<file path="src/rtl/ahb_pkg.sv">
// Shared types and helpers for the AHB slave memory: FSM encoding, response
// and size codes, and the write byte-enable mask computation.
package ahb_pkg;

   typedef enum logic [2:0] {
      ST_IDLE = 3'd0,
      ST_WAIT = 3'd1,
      ST_DATA = 3'd2,
      ST_ERR1 = 3'd3,
      ST_ERR2 = 3'd4
   } state_t;

   localparam logic HRESP_OKAY  = 1'b0;
   localparam logic HRESP_ERROR = 1'b1;

   localparam logic [2:0] HSIZE_BYTE = 3'd0;
   localparam logic [2:0] HSIZE_HALF = 3'd1;
   localparam logic [2:0] HSIZE_WORD = 3'd2;

   // Byte lanes of a 32-bit word touched by a transfer of the given size.
   function automatic logic [3:0] byte_mask(input logic [2:0] size,
                                            input logic [1:0] addr_lo);
      logic [3:0] mask;
      case (size)
         HSIZE_BYTE: mask = 4'b0001 << addr_lo;
         HSIZE_HALF: mask = addr_lo[1] ? 4'b1100 : 4'b0011;
         default:    mask = 4'b1111;
      endcase
      return mask;
   endfunction

endpackage

</file>
<file path="src/rtl/ahb_slave_mem_if.sv">
// Master-to-slave AHB signal bundle for ahb_slave_mem.
interface ahb_slave_mem_if #(
   parameter int ADDR_WIDTH = 32,
   parameter int DATA_WIDTH = 32,
   parameter int SLAVES_NUM = 4
);
   localparam int HSEL_W = $clog2(SLAVES_NUM);

   logic [HSEL_W-1:0]     HSEL;
   logic [ADDR_WIDTH-1:0] HADDR;
   logic                  HWRITE;
   logic [2:0]            HSIZE;
   logic                  HREQ;
   logic                  HREADY;
   logic [DATA_WIDTH-1:0] HWDATA;
   logic [DATA_WIDTH-1:0] HRDATA;
   logic                  hreadyout;
   logic                  hresp;

   modport master (
      output HSEL, HADDR, HWRITE, HSIZE, HREQ, HREADY, HWDATA,
      input  HRDATA, hreadyout, hresp
   );

   modport slave (
      input  HSEL, HADDR, HWRITE, HSIZE, HREQ, HREADY, HWDATA,
      output HRDATA, hreadyout, hresp
   );

endinterface

</file>
<file path="src/rtl/ahb_slave_regfile.sv">
// Word-addressed register file: one byte-enabled write port, one registered
// read port, and same-edge forwarding of write data onto the read port.
module ahb_slave_regfile #(
   parameter int DATA_WIDTH = 32,
   parameter int DEPTH      = 16,
   parameter int IDX_W      = 4
) (
   input  logic                    clk,
   input  logic                    rst,
   input  logic                    wr_en,
   input  logic [IDX_W-1:0]        wr_idx,
   input  logic [DATA_WIDTH/8-1:0] wr_be,
   input  logic [DATA_WIDTH-1:0]   wdata,
   input  logic                    rd_en,
   input  logic [IDX_W-1:0]        rd_idx,
   output logic [DATA_WIDTH-1:0]   rdata
);
   localparam int NB = DATA_WIDTH / 8;

   logic [DATA_WIDTH-1:0] mem [DEPTH];
   logic [DATA_WIDTH-1:0] rd_word;

   // NOTE: the array has no reset so it maps onto plain storage; only rdata resets.
   always_ff @(posedge clk) begin
      if (wr_en) begin
         for (int b = 0; b < NB; b++) begin
            if (wr_be[b]) mem[wr_idx][b*8 +: 8] <= wdata[b*8 +: 8];
         end
      end
   end

   // NOTE: rd_word is assigned first on every path so no latch is inferred.
   always_comb begin
      rd_word = mem[rd_idx];
      if (wr_en && (wr_idx == rd_idx)) begin
         for (int b = 0; b < NB; b++) begin
            if (wr_be[b]) rd_word[b*8 +: 8] = wdata[b*8 +: 8];
         end
      end
   end

   always_ff @(posedge clk) begin
      if (rst)        rdata <= '0;
      else if (rd_en) rdata <= rd_word;
   end

endmodule

</file>
<file path="src/rtl/ahb_slave_mem.sv">
// AHB data-phase responder serving word reads/writes from a local register file.
// Optional byte/halfword writes are enabled by defining AHB_SLAVE_BYTE_LANE_EN.
module ahb_slave_mem
   import ahb_pkg::*;
#(
   parameter int                    ADDR_WIDTH  = 32,
   parameter int                    DATA_WIDTH  = 32,
   parameter int                    SLAVES_NUM  = 4,
   parameter int                    SLAVE_ID    = 0,
   parameter logic [ADDR_WIDTH-1:0] BASE_ADDR   = 32'h0000_0000,
   parameter int                    DEPTH       = 16,
   parameter int                    WAIT_STATES = 0
) (
   input logic             HCLK,
   input logic             HRESET,
   ahb_slave_mem_if.slave  bus
);
   localparam int                    NB        = DATA_WIDTH / 8;
   localparam int                    HSEL_W    = $clog2(SLAVES_NUM);
   localparam int                    IDX_W     = (DEPTH > 1) ? $clog2(DEPTH) : 1;
   localparam logic [ADDR_WIDTH-1:0] WIN_BYTES = ADDR_WIDTH'(DEPTH * 4);
   localparam logic [3:0]            WS_LOAD   = (WAIT_STATES > 0) ? 4'(WAIT_STATES - 1) : 4'd0;

   state_t                state, state_nxt;
   logic [3:0]            wait_cnt;
   logic [IDX_W-1:0]      idx_q;
   logic                  wr_q;
   logic [NB-1:0]         be_q;

   logic                  hreadyout_c, hresp_c;
   logic                  sel_valid, in_range, size_err, req_err;
   logic [ADDR_WIDTH-1:0] offset;
   logic [IDX_W-1:0]      idx_d, rd_idx;
   logic [NB-1:0]         be_d;
   logic                  enter_data, rd_en, wr_en;

   // Address-phase decode of the incoming request.
   assign sel_valid = bus.HREQ & bus.HREADY & (bus.HSEL == HSEL_W'(SLAVE_ID)) & hreadyout_c;
   assign offset    = bus.HADDR - BASE_ADDR;
   assign in_range  = (bus.HADDR >= BASE_ADDR) && (offset < WIN_BYTES);
   assign idx_d     = offset[IDX_W+1:2];
   assign req_err   = !in_range || size_err;

`ifdef AHB_SLAVE_BYTE_LANE_EN
   always_comb begin
      size_err = (bus.HSIZE > HSIZE_WORD) || ((bus.HSIZE == HSIZE_HALF) && bus.HADDR[0]);
      be_d     = NB'(byte_mask(bus.HSIZE, bus.HADDR[1:0]));
   end
`else
   logic unused_bits;
   assign size_err    = 1'b0;
   assign be_d        = '1;
   assign unused_bits = ^{bus.HSIZE, bus.HADDR[1:0]};
`endif

   always_ff @(posedge HCLK) begin
      if (HRESET) state <= ST_IDLE;
      else        state <= state_nxt;
   end

   always_comb begin
      state_nxt = state;
      unique case (state)
         ST_IDLE, ST_DATA, ST_ERR2: begin
            if (!sel_valid)         state_nxt = ST_IDLE;
            else if (req_err)       state_nxt = ST_ERR1;
            else if (WAIT_STATES > 0) state_nxt = ST_WAIT;
            else                    state_nxt = ST_DATA;
         end
         ST_WAIT: if (wait_cnt == 4'd0) state_nxt = ST_DATA;
         ST_ERR1: state_nxt = ST_ERR2;
         default: state_nxt = ST_IDLE;
      endcase
   end

   always_comb begin
      hreadyout_c = 1'b1;
      hresp_c     = HRESP_OKAY;
      case (state)
         ST_WAIT: hreadyout_c = 1'b0;
         ST_ERR1: begin
            hreadyout_c = 1'b0;
            hresp_c     = HRESP_ERROR;
         end
         ST_ERR2: hresp_c = HRESP_ERROR;
         default: ;
      endcase
   end

   // Captured address phase plus the wait-state countdown.
   always_ff @(posedge HCLK) begin
      if (HRESET) begin
         wait_cnt <= 4'd0;
         idx_q    <= '0;
         wr_q     <= 1'b0;
         be_q     <= '0;
      end else begin
         if (sel_valid) begin
            idx_q    <= idx_d;
            wr_q     <= bus.HWRITE;
            be_q     <= be_d;
            wait_cnt <= WS_LOAD;
         end else if ((state == ST_WAIT) && (wait_cnt != 4'd0)) begin
            wait_cnt <= wait_cnt - 4'd1;
         end
      end
   end

   // Reads are registered on the edge that enters DATA; a read accepted straight
   // out of IDLE/DATA/ERR2 uses the live address, one leaving WAIT the captured one.
   assign enter_data = (sel_valid && !req_err && (WAIT_STATES == 0)) ||
                       ((state == ST_WAIT) && (wait_cnt == 4'd0));
   assign rd_en      = enter_data && (sel_valid ? !bus.HWRITE : !wr_q);
   assign rd_idx     = sel_valid ? idx_d : idx_q;
   assign wr_en      = (state == ST_DATA) && wr_q && !HRESET;

   assign bus.hreadyout = hreadyout_c;
   assign bus.hresp     = hresp_c;

   ahb_slave_regfile #(
      .DATA_WIDTH (DATA_WIDTH),
      .DEPTH      (DEPTH),
      .IDX_W      (IDX_W)
   ) u_regfile (
      .clk    (HCLK),
      .rst    (HRESET),
      .wr_en  (wr_en),
      .wr_idx (idx_q),
      .wr_be  (be_q),
      .wdata  (bus.HWDATA),
      .rd_en  (rd_en),
      .rd_idx (rd_idx),
      .rdata  (bus.HRDATA)
   );

endmodule

</file>
<file path="src/flat_wrapper.sv">
// flat-port wrapper written by rule: the top's interface ports become plain ports
module ahb_slave_mem_flat import ahb_pkg::*;
#(
   parameter int                    ADDR_WIDTH  = 32,
   parameter int                    DATA_WIDTH  = 32,
   parameter int                    SLAVES_NUM  = 4,
   parameter int                    SLAVE_ID    = 0,
   parameter logic [ADDR_WIDTH-1:0] BASE_ADDR   = 32'h0000_0000,
   parameter int                    DEPTH       = 16,
   parameter int                    WAIT_STATES = 0
)
  (HCLK, HRESET, bus_HSEL, bus_HADDR, bus_HWRITE, bus_HSIZE, bus_HREQ, bus_HREADY, bus_HWDATA, bus_HRDATA, bus_hreadyout, bus_hresp);
  ahb_slave_mem_if #(.ADDR_WIDTH(ADDR_WIDTH), .DATA_WIDTH(DATA_WIDTH), .SLAVES_NUM(SLAVES_NUM)) bus_i ();
  input logic HCLK;
  input logic HRESET;
  input wire logic [$bits(bus_i.HSEL)-1:0] bus_HSEL;
  input wire logic [$bits(bus_i.HADDR)-1:0] bus_HADDR;
  input wire logic [$bits(bus_i.HWRITE)-1:0] bus_HWRITE;
  input wire logic [$bits(bus_i.HSIZE)-1:0] bus_HSIZE;
  input wire logic [$bits(bus_i.HREQ)-1:0] bus_HREQ;
  input wire logic [$bits(bus_i.HREADY)-1:0] bus_HREADY;
  input wire logic [$bits(bus_i.HWDATA)-1:0] bus_HWDATA;
  output wire logic [$bits(bus_i.HRDATA)-1:0] bus_HRDATA;
  output wire logic [$bits(bus_i.hreadyout)-1:0] bus_hreadyout;
  output wire logic [$bits(bus_i.hresp)-1:0] bus_hresp;
  assign bus_i.HSEL = bus_HSEL;
  assign bus_i.HADDR = bus_HADDR;
  assign bus_i.HWRITE = bus_HWRITE;
  assign bus_i.HSIZE = bus_HSIZE;
  assign bus_i.HREQ = bus_HREQ;
  assign bus_i.HREADY = bus_HREADY;
  assign bus_i.HWDATA = bus_HWDATA;
  assign bus_HRDATA = bus_i.HRDATA;
  assign bus_hreadyout = bus_i.hreadyout;
  assign bus_hresp = bus_i.hresp;
  ahb_slave_mem #(.ADDR_WIDTH(ADDR_WIDTH), .DATA_WIDTH(DATA_WIDTH), .SLAVES_NUM(SLAVES_NUM), .SLAVE_ID(SLAVE_ID), .BASE_ADDR(BASE_ADDR), .DEPTH(DEPTH), .WAIT_STATES(WAIT_STATES)) u_core (.HCLK(HCLK), .HRESET(HRESET), .bus(bus_i));
endmodule
</file>
<file path="config.mk">
export PLATFORM = ihp-sg13g2
export DESIGN_NAME = ahb_slave_mem_flat
export DESIGN_NICKNAME = d
export VERILOG_FILES = /design/src/rtl/ahb_pkg.sv /design/src/rtl/ahb_slave_mem_if.sv /design/src/rtl/ahb_slave_regfile.sv /design/src/rtl/ahb_slave_mem.sv /design/src/flat_wrapper.sv
export SDC_FILE = /design/constraint.sdc
export NUM_CORES = 1
export LEC_CHECK = 0
export ABC_CLOCK_PERIOD_IN_PS = 2000
export BUFFER_PORTS_ARGS = -buffer_cell sg13g2_buf_4
export CAP_MARGIN = 20
export CELL_PAD_IN_SITES_DETAIL_PLACEMENT = 0
export CELL_PAD_IN_SITES_GLOBAL_PLACEMENT = 1
export CORE_MARGIN = 20
export CORE_UTILIZATION = 45
export CTS_BUF_LIST = sg13g2_buf_2 sg13g2_buf_4 sg13g2_buf_8
export CTS_CLUSTER_DIAMETER = 60
export DETAILED_ROUTE_END_ITERATION = 10
export GPL_TIMING_DRIVEN = 0
export PLACE_DENSITY_LB_ADDON = 0.1
export SLEW_MARGIN = 20
export SYNTH_ARGS = -nofsm -noshare
export SYNTH_HDL_FRONTEND = slang
export SYNTH_SLANG_ARGS = --single-unit
</file>
<file path="constraint.sdc">
create_clock -name HCLK -period 2 [get_ports HCLK]
set_clock_uncertainty 0.05 [all_clocks]
set_input_delay 0.2 -clock HCLK [delete_from_list [all_inputs] [get_ports HCLK]]
set_output_delay 0.2 -clock HCLK [all_outputs]
set_load 0.02 [all_outputs]
</file>
Yosys cells after proc, flatten, opt, wreduce, memory -nomap -nowiden
Memory sizes are Yosys's and may differ from the RTL's.
Index checks and enable logic that the tools add are counted.
- equality and inequality tests: 6
- order comparisons: 1
- mux-type cells: 25
- $add $sub $neg: 1
- bitwise operators: 3
- reductions and logical operators: 19
- operator list (cell ; number):
    32-bit by 7-bit less-than comparator with 1-bit output, second input constant ; 1
    32-bit 2-to-1 mux ; 1
    8-bit 2-to-1 mux ; 4
    1-bit 2-to-1 mux ; 16
    3-bit case mux with 3 select lines ; 1
    1-bit logical AND ; 7
    3-bit by 2-bit == test with 1-bit output, second input constant ; 2
    3-bit 2-to-1 mux ; 2
    2-bit OR reduction ; 3
    4-bit == test ; 1
    4-bit logical NOT ; 1
    4-bit 2-to-1 mux ; 1
    4-bit nonzero test ; 1
    4-bit by 1-bit subtractor with 4-bit output, second input constant ; 1
    1-bit bitwise AND ; 3
    3-bit by 1-bit == test with 1-bit output, second input constant ; 1
    3-bit == test, second input constant ; 1
    1-bit logical NOT ; 3
    3-bit logical NOT ; 1
    3-bit OR reduction ; 1
    2-bit logical NOT ; 1
    2-bit by 1-bit inequality test with 1-bit output, second input constant ; 1
    1-bit logical OR ; 1
- RAM bits: 512
- output and inout port bits: 34
- memories kept: 1
- word-level logic and storage cells: 62
- register bits: 45
- input bits: 74
- memories (memory ; depth ; width ; rd ports ; clocked after memory_dff ; wr ports ; line ; RTL):
    u_core.u_regfile.mem ; 16 ; 32 ; 1 ; 0 ; 1 ; ahb_slave_regfile.sv:20 ; logic [DATA_WIDTH-1:0] mem [DEPTH];

Longest topological paths before layout
Gate-level depths: netlist of run 1.
- word-level depth: 8
- mapped depth: 14
- gate-level depth less buffers: 7

Cells and area by module
From an unflattened synthesis of run 1, not the netlist that was laid out.
- cell total of the unflattened synthesis: 1961
- area total of the unflattened synthesis: 47179.3 um2
- by module, submodules not included (module ; area each (um2) ; sequential area each (um2) ; times used ; cells an instance):
    ahb_slave_regfile ; 45896.5 ; 26649.9 ; 1 ; 1884
    ahb_slave_mem ; 1282.7 ; 636.9 ; 1 ; 77

Worst setup path before layout of run 1
Ideal clock, no wire load.
- path kind: reg2reg
- start: reg u_core.state[2]
- end: reg u_core.u_regfile.rdata[20]
- setup time: 0.119 ns
- period minus slack after synthesis: 1.721 ns
- stages on the path, launching flop included: 14
- data required time: 1.831 ns
- buffers on the path: 6
- arrival: 1.552 ns
- slack: 0.279 ns
- path through: dfrbpq_1 buf_8 nand2b_2 buf_8 nand4_1 buf_4 mux2_1 buf_4 buf_4 buf_4 mux2_1 a22oi_1 nand4_1 a21o_1
- cells in the longest elaborated chain, start to end: 8
- elaborated cells between the ends (all ways): 19
- those cells by class: eq/ne (4); mux (5); bitwise (1); reduce/logical (8); memory (1)
- ends and longest elaborated chain (element ; line ; RTL):
    start: declaration ; ahb_slave_mem.sv:24 ; state_t state, state_nxt;
    start signal: assignment ; ahb_slave_mem.sv:58 ; else state <= state_nxt;
    3-bit by 2-bit == test with 1-bit output / 3-bit by 1-bit == test with 1-bit output (equally long branches) ; ahb_slave_mem.sv:79 ; case (state)
    2-bit OR reduction (no source line) * ; -- ;
    1-bit 2-to-1 mux * ; ahb_slave_mem.sv:79 ;
    via bus_hreadyout ; flat_wrapper.sv:24 ; output wire logic [$bits(bus_i.hreadyout)-1:0] bus_hreadyout;
    1-bit bitwise AND * ; ahb_slave_mem.sv:38 ; assign sel_valid = bus.HREQ & bus.HREADY & (bus.HSEL == HSEL_W'(SLAVE_ID)) & hreadyout_c;
    4-bit 2-to-1 mux ; ahb_slave_mem.sv:114 ; assign rd_idx = sel_valid ? idx_d : idx_q;
    memory read 16 x 32 bit / 4-bit == test (equally long branches) ; -- ;
    8-bit 2-to-1 mux / 1-bit logical AND (equally long branches) ; ahb_slave_regfile.sv:37, ahb_slave_regfile.sv:35 ;
    32-bit 2-to-1 mux ; ahb_slave_regfile.sv:35 ; if (wr_en && (wr_idx == rd_idx)) begin
    end signal: assignment ; ahb_slave_regfile.sv:44 ; else if (rd_en) rdata <= rd_word;
    end: declaration ; ahb_slave_regfile.sv:16 ; output logic [DATA_WIDTH-1:0] rdata
The timed path passes the listed nets; every way through them passes the cells marked *.
A chain may end at the register's enable or synchronous reset.

Worst setup path after layout of run 1
- start: reg u_core.state[2]
- end: reg u_core.u_regfile.rdata[23]
- cells in the longest elaborated chain, start to end: 8
- elaborated cells between the ends (all ways): 19
- those cells by class: eq/ne (4); mux (5); bitwise (1); reduce/logical (8); memory (1)
- ends and longest elaborated chain (element ; line):
    3-bit by 2-bit == test with 1-bit output / 3-bit by 1-bit == test with 1-bit output (equally long branches) ; ahb_slave_mem.sv:79, ahb_slave_mem.sv:112
    2-bit OR reduction (no source line) ; --
    1-bit 2-to-1 mux ; ahb_slave_mem.sv:79
    1-bit bitwise AND ; ahb_slave_mem.sv:38
    4-bit 2-to-1 mux ; ahb_slave_mem.sv:114
    memory read 16 x 32 bit / 4-bit == test (equally long branches) ; --
    8-bit 2-to-1 mux / 1-bit logical AND (equally long branches) ; ahb_slave_regfile.sv:37, ahb_slave_regfile.sv:35
    32-bit 2-to-1 mux ; ahb_slave_regfile.sv:35
Parallel ways exist; a longest one is shown, timed or not.

==> results of run 1 <==
-- cells by family after synthesis --
group	count (synthesis)	share of synthesized area
DFF	557	0.571
muxes	770	0.292
other	1	0.000152
AOI/OAI and AO/OA	210	0.0471
and+or+nand+nor	196	0.0388
xor gates and xnor gates	4	0.00121
buffers and inverters	239	0.0494
-- power breakdown --
group	total [mW]	switching [mW]	internal (mW)
logic	0.789	0.478	0.310
registers	15.1	0.00207	15.1
clock network	7.02	3.10	3.92
total	22.9	3.58	19.3
-- worst reg2reg max path: cells and delay by family (launching register included) --
kind | cells | stage delay [ns]
flip-flops | 1 | 0.18
AO/OA/AOI/OAI | 3 | 0.38
buffers and inverters | 6 | 0.84
AND/OR/NAND/NOR | 3 | 0.45
-- placed cells by master, fill, tap and decap left out, types with 9 or more instances in the layout --
cell / netlist / layout
a21o_1: 32 / 32
a21oi_1: 9 / 9
a22oi_1: 130 / 130
buf_1: 117 / 155
buf_16: 1 / 29
buf_2: 65 / 99
buf_4: 33 / 151
buf_8: 15 / 154
dfrbpq_1: 557 / 555
inv_1: 8 / 18
inv_2: 0 / 14
mux2_1: 770 / 769
nand2_1: 18 / 17
nand2b_1: 39 / 39
nand3_1: 44 / 44
nand4_1: 38 / 38
nor2_1: 12 / 12
nor2b_1: 9 / 9
nor3_1: 11 / 10
nor4_1: 12 / 12
o21ai_1: 39 / 39
tiehi: 1 / 557
-- final cells by class --
class,count,area (µm²)
tie,557,4040
clock buffer,105,2480
sequential,557,27300
clock inverter,27,189
buffer,226,2620
inverter,8,43.5
fill,5348,45600
multi-input combinational,1180,18200
timing repair buffer,261,4130
-- metal layers --
layer / wire length, µm / vias up / global-route usage
Metal5: 17 / - / 0
Metal4: 2960 / 5 / 0.00272
Metal3: 60500 / 334 / 0.212
Metal2: 61400 / 8630 / 0.273
Metal1: - / 8917 / -
-- repair_timing --
item | CTS | global route
hold buffers | 4 | 0
pin swaps | 19 | 43
endpoints found under the setup margin | 330 | 401
resized for setup | 243 | 99
setup buffers | 15 | 21
hold endpoints to repair | 4 | 0
-- cell usage after synthesis (all sizes together) --
| cell | n | area, µm² |
|---|---|---|
| a21o | 32 | 406 |
| a21oi | 9 | 81.6 |
| a22oi | 130 | 1410 |
| and3 | 2 | 25.4 |
| and4 | 1 | 14.5 |
| buf | 231 | 2320 |
| dfrbpq | 557 | 27300 |
| inv | 8 | 43.5 |
| mux2 | 770 | 14000 |
| nand2 | 18 | 131 |
| nand2b | 41 | 383 |
| nand3 | 44 | 399 |
| nand4 | 38 | 414 |
| nor2 | 13 | 98.0 |
| nor2b | 9 | 81.6 |
| nor3 | 12 | 116 |
| nor4 | 12 | 131 |
| o21ai | 39 | 354 |
| or2 | 5 | 45.4 |
| or4 | 1 | 14.5 |
| tiehi | 1 | 7.26 |
| xnor2 | 4 | 58.1 |
-- path summary, 6_finish.rpt --
check                                     start                      endpoint  slack, ns  cells past startpoint
worst max register to register  u_core.state[2]    u_core.u_regfile.rdata[23]      -0.02                     12
worst max-delay path            u_core.state[2]    u_core.u_regfile.rdata[23]      -0.02                     12
worst min register to register      u_core.wr_q                   u_core.wr_q       0.25                      2
worst min-delay path             bus_HWDATA[27]  u_core.u_regfile.mem[13][27]       0.06                      2
-- registers in the layout, summed over array words and instances (netlist names) --
signal,count
u_core.idx_q,4
u_core.be_q,1
u_core.u_regfile.rdata,32
u_core.wait_cnt,4
u_core.u_regfile.mem,512
u_core.wr_q,1
u_core.state,3
==> impl_metrics.py, run 1 <==
metrics = {
    "cells_and_area": {
        "layout.nets": 2961,
        "final_util": 0.564,
        "insertedDiodeCount": 0,
        "syn2layout_area_growth_pct": 23.3,
        "layout-drive-gt1-share": 0.157,
        "fin_cells": 2921,
        "design_area_um2": 58900,
    },
    "flow_run": {
        "drv_cap": 0,
    },
    "pwr": {
        "p_per_area_nw_per_um2": 388,
        "vdd_drop_max_mv": 7.87,
        "power_leakage_nw": 3270,
        "totalPowerFinal_mw": 22.9,
    },
    "worst_setup_path": {
        "max_stage_delay_ns": 0.28,
        "critical_path_arrival_ns": 2.24,
        "crit_type": "reg -> reg",
        "startpoint_type": "flop",
        "crit_buf_inv": 6,
        "cp_max_fo": 8,
        "crit_slowest_cell": "nand4_1",
        "crit_chain": "nand2b_2 > nand4_1 > buf_4 > buf_4 > buf_2 > o21ai_1 > buf_2 > buf_4 > buf_4 > a22oi_1 > nand4_1 > a21o_1",
        "crit_top_cell": "buf_4",
        "required_ns": 2.22,
        "cp_top_family": "buffers and inverters",
        "end_kind": "flop",
    },
    "drt": {
        "ant_nets": 0,
        "drt_wl_total_um": 125000,
        "avgViaCountPerCell": 6.12,
        "drtIter0Drc": 975,
        "dr.pass1.iters": 5,
        "num_vias": 17900,
        "drc": 0,
        "routedWlPerCell_um": 42.7,
    },
    "place": {
        "place_inst": 2754,
        "dpl_cell_area_um2": 53900,
        "routabilityCongestion": 0.479,
        "place_ws_ns": -1.09,
        "port_buffers": 66,
        "place_hpwl_um": 93400,
    },
    "timing": {
        "drv_slew": 0,
        "finalSetupViolCount": 2,
        "timing.setup.tns_ns": -0.0362,
        "hold_viol": 0,
        "drv_fanout": 1,
        "setup_ws_ns": -0.0238,
        "hold_slack_ns": 0.0604,
        "fmax_mhz": 494,
        "period_needed_ns": 2.02,
        "fin_crit_sh": 1.01,
        "slew_headroom": 0.876,
        "tightest_slew_ns": 0.311,
        "rsz0062_at_grt": "yes",
    },
    "synth": {
        "yosys.cell_types.count": 30,
        "seq_area_frac_synth": 0.571,
        "syn_area_um2": 47800,
        "ys_seq_elements": 557,
        "synthCells": 1977,
        "yosys_warnings": 1,
        "synth_area_per_cell_um2": 24.2,
    },
    "die": {
        "core_area_um2": 105000,
        "die_w_um": 366,
        "dieArea_um2": 134000,
        "n_tap_cell": 0,
        "rows": 85,
        "die_h_um": 366,
        "initial_core_util": 0.457,
        "io_pins": 108,
    },
    "global_routing": {
        "grt_usage": 0.121,
        "grt_pass1_wl_um": 172000,
        "grt_max_degree": 17,
        "grt_pass1_vias": 19000,
        "gr-total-overflow": 0,
        "antenna_found_initial": 0,
    },
    "clocking": {
        "cts_tree": "done",
        "cts_sinks": 557,
        "clk-insertion-delay-late_ns": 0.39,
        "clockRootBuffer": "buf_8",
        "numCtsBuffers": 96,
        "h-tree-depth": 4,
        "path_clk_slew_ns": 0.03,
        "cts_buffer_depth": 3,
    },
    "status": {
        "outcome": "complete, but fails checks",
        "violations": "max-fanout violations, negative setup slack",
    },
    "worst_hold_path": {
        "hold_class": "in -> reg",
    },
}
(Power assumes the default switching activity.)
==> run 2, diff against run 1 <==
MAX_ROUTING_LAYER = Metal4   (was default)
SYNTH_HIERARCHICAL = 1   (was default)
==> run 2 against run 1 <==
- the flow finishes with violations (max-fanout violations)
- cell area decreased by 1.8%
- critical path depth fell by 3
- die area shrank 1.1%
- via count is 3.1% lower
- sequential cell count is the same
- worst setup slack gained 0.065 ns
- sequential power hardly changed
- critical endpoint is now u_core/u_regfile/rdata[20]
==> impl_metrics.py, run 2 <==
metrics = {
    "status": {
        "outcome": "complete, but fails checks",
        "violations": "max-fanout violations",
    },
    "drt": {
        "ant_nets": 0,
        "drt_wl_total_um": 108000,
        "num_vias": 17300,
        "avgViaCountPerCell": 5.92,
        "routedWlPerCell_um": 36.8,
        "drc": 0,
        "dr.pass1.iters": 4,
        "drtIter0Drc": 783,
    },
    "worst_setup_path": {
        "crit_type": "reg -> reg",
        "critical_path_arrival_ns": 2.18,
        "startpoint_type": "flop",
        "max_stage_delay_ns": 0.35,
        "crit_chain": "nor4_1 > nand2_2 > o21ai_1 > buf_2 > nor2b_2 > nand4_1 > buf_8 > o21ai_1 > a21o_1",
        "cp_max_fo": 8,
        "r2r-start": "u_core/wait_cnt[0]",
        "end_kind": "flop",
        "required_ns": 2.23,
        "worstReg2RegEnd": "u_core/u_regfile/rdata[20]",
        "reg2reg_slack_ns": 0.04,
        "r2r_cells": 9,
        "crit_slowest_cell": "nor4_1",
        "crit_top_cell": "o21ai_1",
    },
    "clocking": {
        "cts_buffer_depth": 3,
        "cts_tree": "done",
        "h-tree-depth": 4,
        "clk-insertion-delay-late_ns": 0.40,
        "cts_sinks": 557,
        "numCtsBuffers": 101,
        "path_clk_slew_ns": 0.03,
        "clockRootBuffer": "buf_8",
    },
    "synth": {
        "synth_area_per_cell_um2": 24.1,
        "synthTopCellsByArea": "dfrbpq_1 58%, mux2_1 14%, mux4_1 10%",
        "yosys.cell_types.count": 37,
        "synthCells": 1961,
        "ys_seq_elements": 557,
        "synth_top_area_frac": 0.578,
        "seq_area_frac_synth": 0.578,
        "yosysTopAreaCell": "dfrbpq_1",
        "ys.flop_type": "dfrbpq_1",
        "synth_common_cells": "557 x dfrbpq_1, 352 x mux2_1, 255 x nand2_1",
        "yosys_warnings": 5,
        "synth.most_common_cell": "dfrbpq_1",
        "syn_area_um2": 47200,
    },
    "global_routing": {
        "antenna_found_initial": 0,
        "grtUsagemetal4": 0.00422,
        "gr-total-overflow": 0,
        "grtUsagemetal2": 0.256,
        "grt_usage": 0.146,
        "busiest_layer": "Metal2",
        "grt_pass1_vias": 18800,
        "grt_max_degree": 17,
        "grtUsagemetal3": 0.171,
        "grt_pass1_wl_um": 154000,
    },
    "cells_and_area": {
        "regMostFlops": "u_core/u_regfile/mem",
        "layout.nets": 2946,
        "largest_reg_flops": 512,
        "layout-drive-gt1-share": 0.171,
        "largest_registers": "u_core/u_regfile/mem: 512 flops, u_core/u_regfile/rdata: 32 flops",
        "insertedDiodeCount": 0,
        "final_util": 0.564,
        "final_common_cell": "tiehi",
        "final_cell_mix": "557 x tiehi, 556 x dfrbpq_1, 352 x mux2_1",
        "syn2layout_area_growth_pct": 22.7,
    },
    "place": {
        "place_hpwl_um": 78600,
        "port_buffers": 102,
        "routabilityCongestion": 0.579,
        "place_ws_ns": -1.05,
    },
    "die": {
        "rows": 84,
        "initial_core_util": 0.459,
        "die_w_um": 364,
        "dieArea_um2": 132000,
        "die_h_um": 364,
        "n_tap_cell": 0,
        "io_pins": 108,
        "core_area_um2": 103000,
    },
    "worst_hold_path": {
        "whs_endpoint": "u_core/state[0]",
        "holdPathStages": 5,
        "worstHoldStart": "bus_HADDR[29]",
        "hold_class": "in -> reg",
    },
    "pwr": {
        "vdd_drop_max_mv": 9.58,
        "power_leakage_nw": 3170,
        "p_switching_mw": 3.72,
        "clockPowerShare": 0.332,
        "swShare": 0.156,
        "p_per_area_nw_per_um2": 412,
        "totalPowerFinal_mw": 23.9,
        "p_seq_frac": 0.632,
        "pwr-share-comb": 0.037,
        "p_int_mw": 20.1,
    },
    "flow_run": {
        "drv_cap": 0,
    },
    "timing": {
        "rsz0062_at_grt": "yes",
        "fmax_mhz": 511,
        "finalSetupViolCount": 0,
        "drv_slew": 0,
        "period_needed_ns": 1.96,
        "fin_crit_sh": 0.979,
        "drv_fanout": 1,
        "tightest_slew_ns": 0.376,
        "hold_viol": 0,
        "setup_ws_ns": 0.0414,
        "slew_headroom": 0.850,
    },
}
[run 2: logic make-up after synthesis]
| logic type | Yosys count | share of synthesized area |
|---|---|---|
| AND/OR/NAND/NOR | 371 | 0.0613 |
| XOR/XNOR | 5 | 0.00154 |
| buffers and inverters | 240 | 0.0541 |
| other | 2 | 0.000308 |
| flip-flops | 557 | 0.578 |
| multiplexers | 485 | 0.241 |
| AO/OA/AOI/OAI | 301 | 0.0632 |
[run 2: through the flow]
stage | cells | instance area, µm² | hold WS [ns] | TNS (ns)
after floorplan | 2516 | 51200 | 0.212 | 0
after global routing | 2928 | 57900 | 0.0681 | -0.199
after global placement | 2618 | 52700 | 0.221 | -4.15
final | 2928 | 57900 | 0.0903 | 0
after detailed placement | 2720 | 53400 | 0.225 | -97.50
after CTS | 2920 | 57700 | 0.00564 | 0
[run 2: worst max path at each step]
stage | start | end | depth (start not counted)
2_1_floorplan | u_core/state[2] | u_core/u_regfile/rdata[30] | 10
3_3_place_gp | u_core/state[2] | u_core/u_regfile/rdata[5] | 10
3_5_place_dp | u_core/state[2] | u_core/u_regfile/rdata[27] | 13
4_1_cts | u_core/state[2] | u_core/u_regfile/rdata[27] | 12
5_1_grt | u_core/state[2] | u_core/u_regfile/rdata[25] | 13
6_report | u_core/wait_cnt[0] | u_core/u_regfile/rdata[20] | 9
[run 2: timing repair]
action / 4_1_cts / 5_1_grt
endpoints found under the hold margin: 204 / 0
setup endpoints to repair: 32 / 373
pin swaps: 9 / 15
resized for setup: 104 / 29
setup buffers: 6 / 13
gates cloned: 0 / 0
hold buffers: 35 / 0
[run 2: final cells by class]
class | instances | area, µm²
Fill cell | 5264 | 44800
Sequential cell | 557 | 27300
Multi-Input combinational cell | 1162 | 17400
Tie cell | 557 | 4040
Timing Repair Buffer | 258 | 3470
Clock buffer | 125 | 2950
Buffer | 198 | 2280
Clock inverter | 34 | 259
Inverter | 37 | 259
[run 2: routing by layer]
layer   up-vias  routed length [µm]
Metal5        -                   0
Metal4        0                2360
Metal3      235               47500
Metal2     8178               57900
Metal1     8916                   -
[run 2: power groups by stage]
stage	clock network (mW)	registers, mW	logic, mW
finish	7.92	15.1	0.871
global route	8.38	15.1	0.940
CTS	7.96	15.1	0.851
detailed placement	0	15.2	0.782
global placement	0	15.2	0.728
floorplan	0	15.2	0.484
[run 2: worst max-delay path, delay by kind of cell, from the launching register on]
kind / cells / cell delay [ns]
simple gates: 4 / 0.92
compound gates: 3 / 0.36
buf+inv: 2 / 0.32
flops: 1 / 0.20
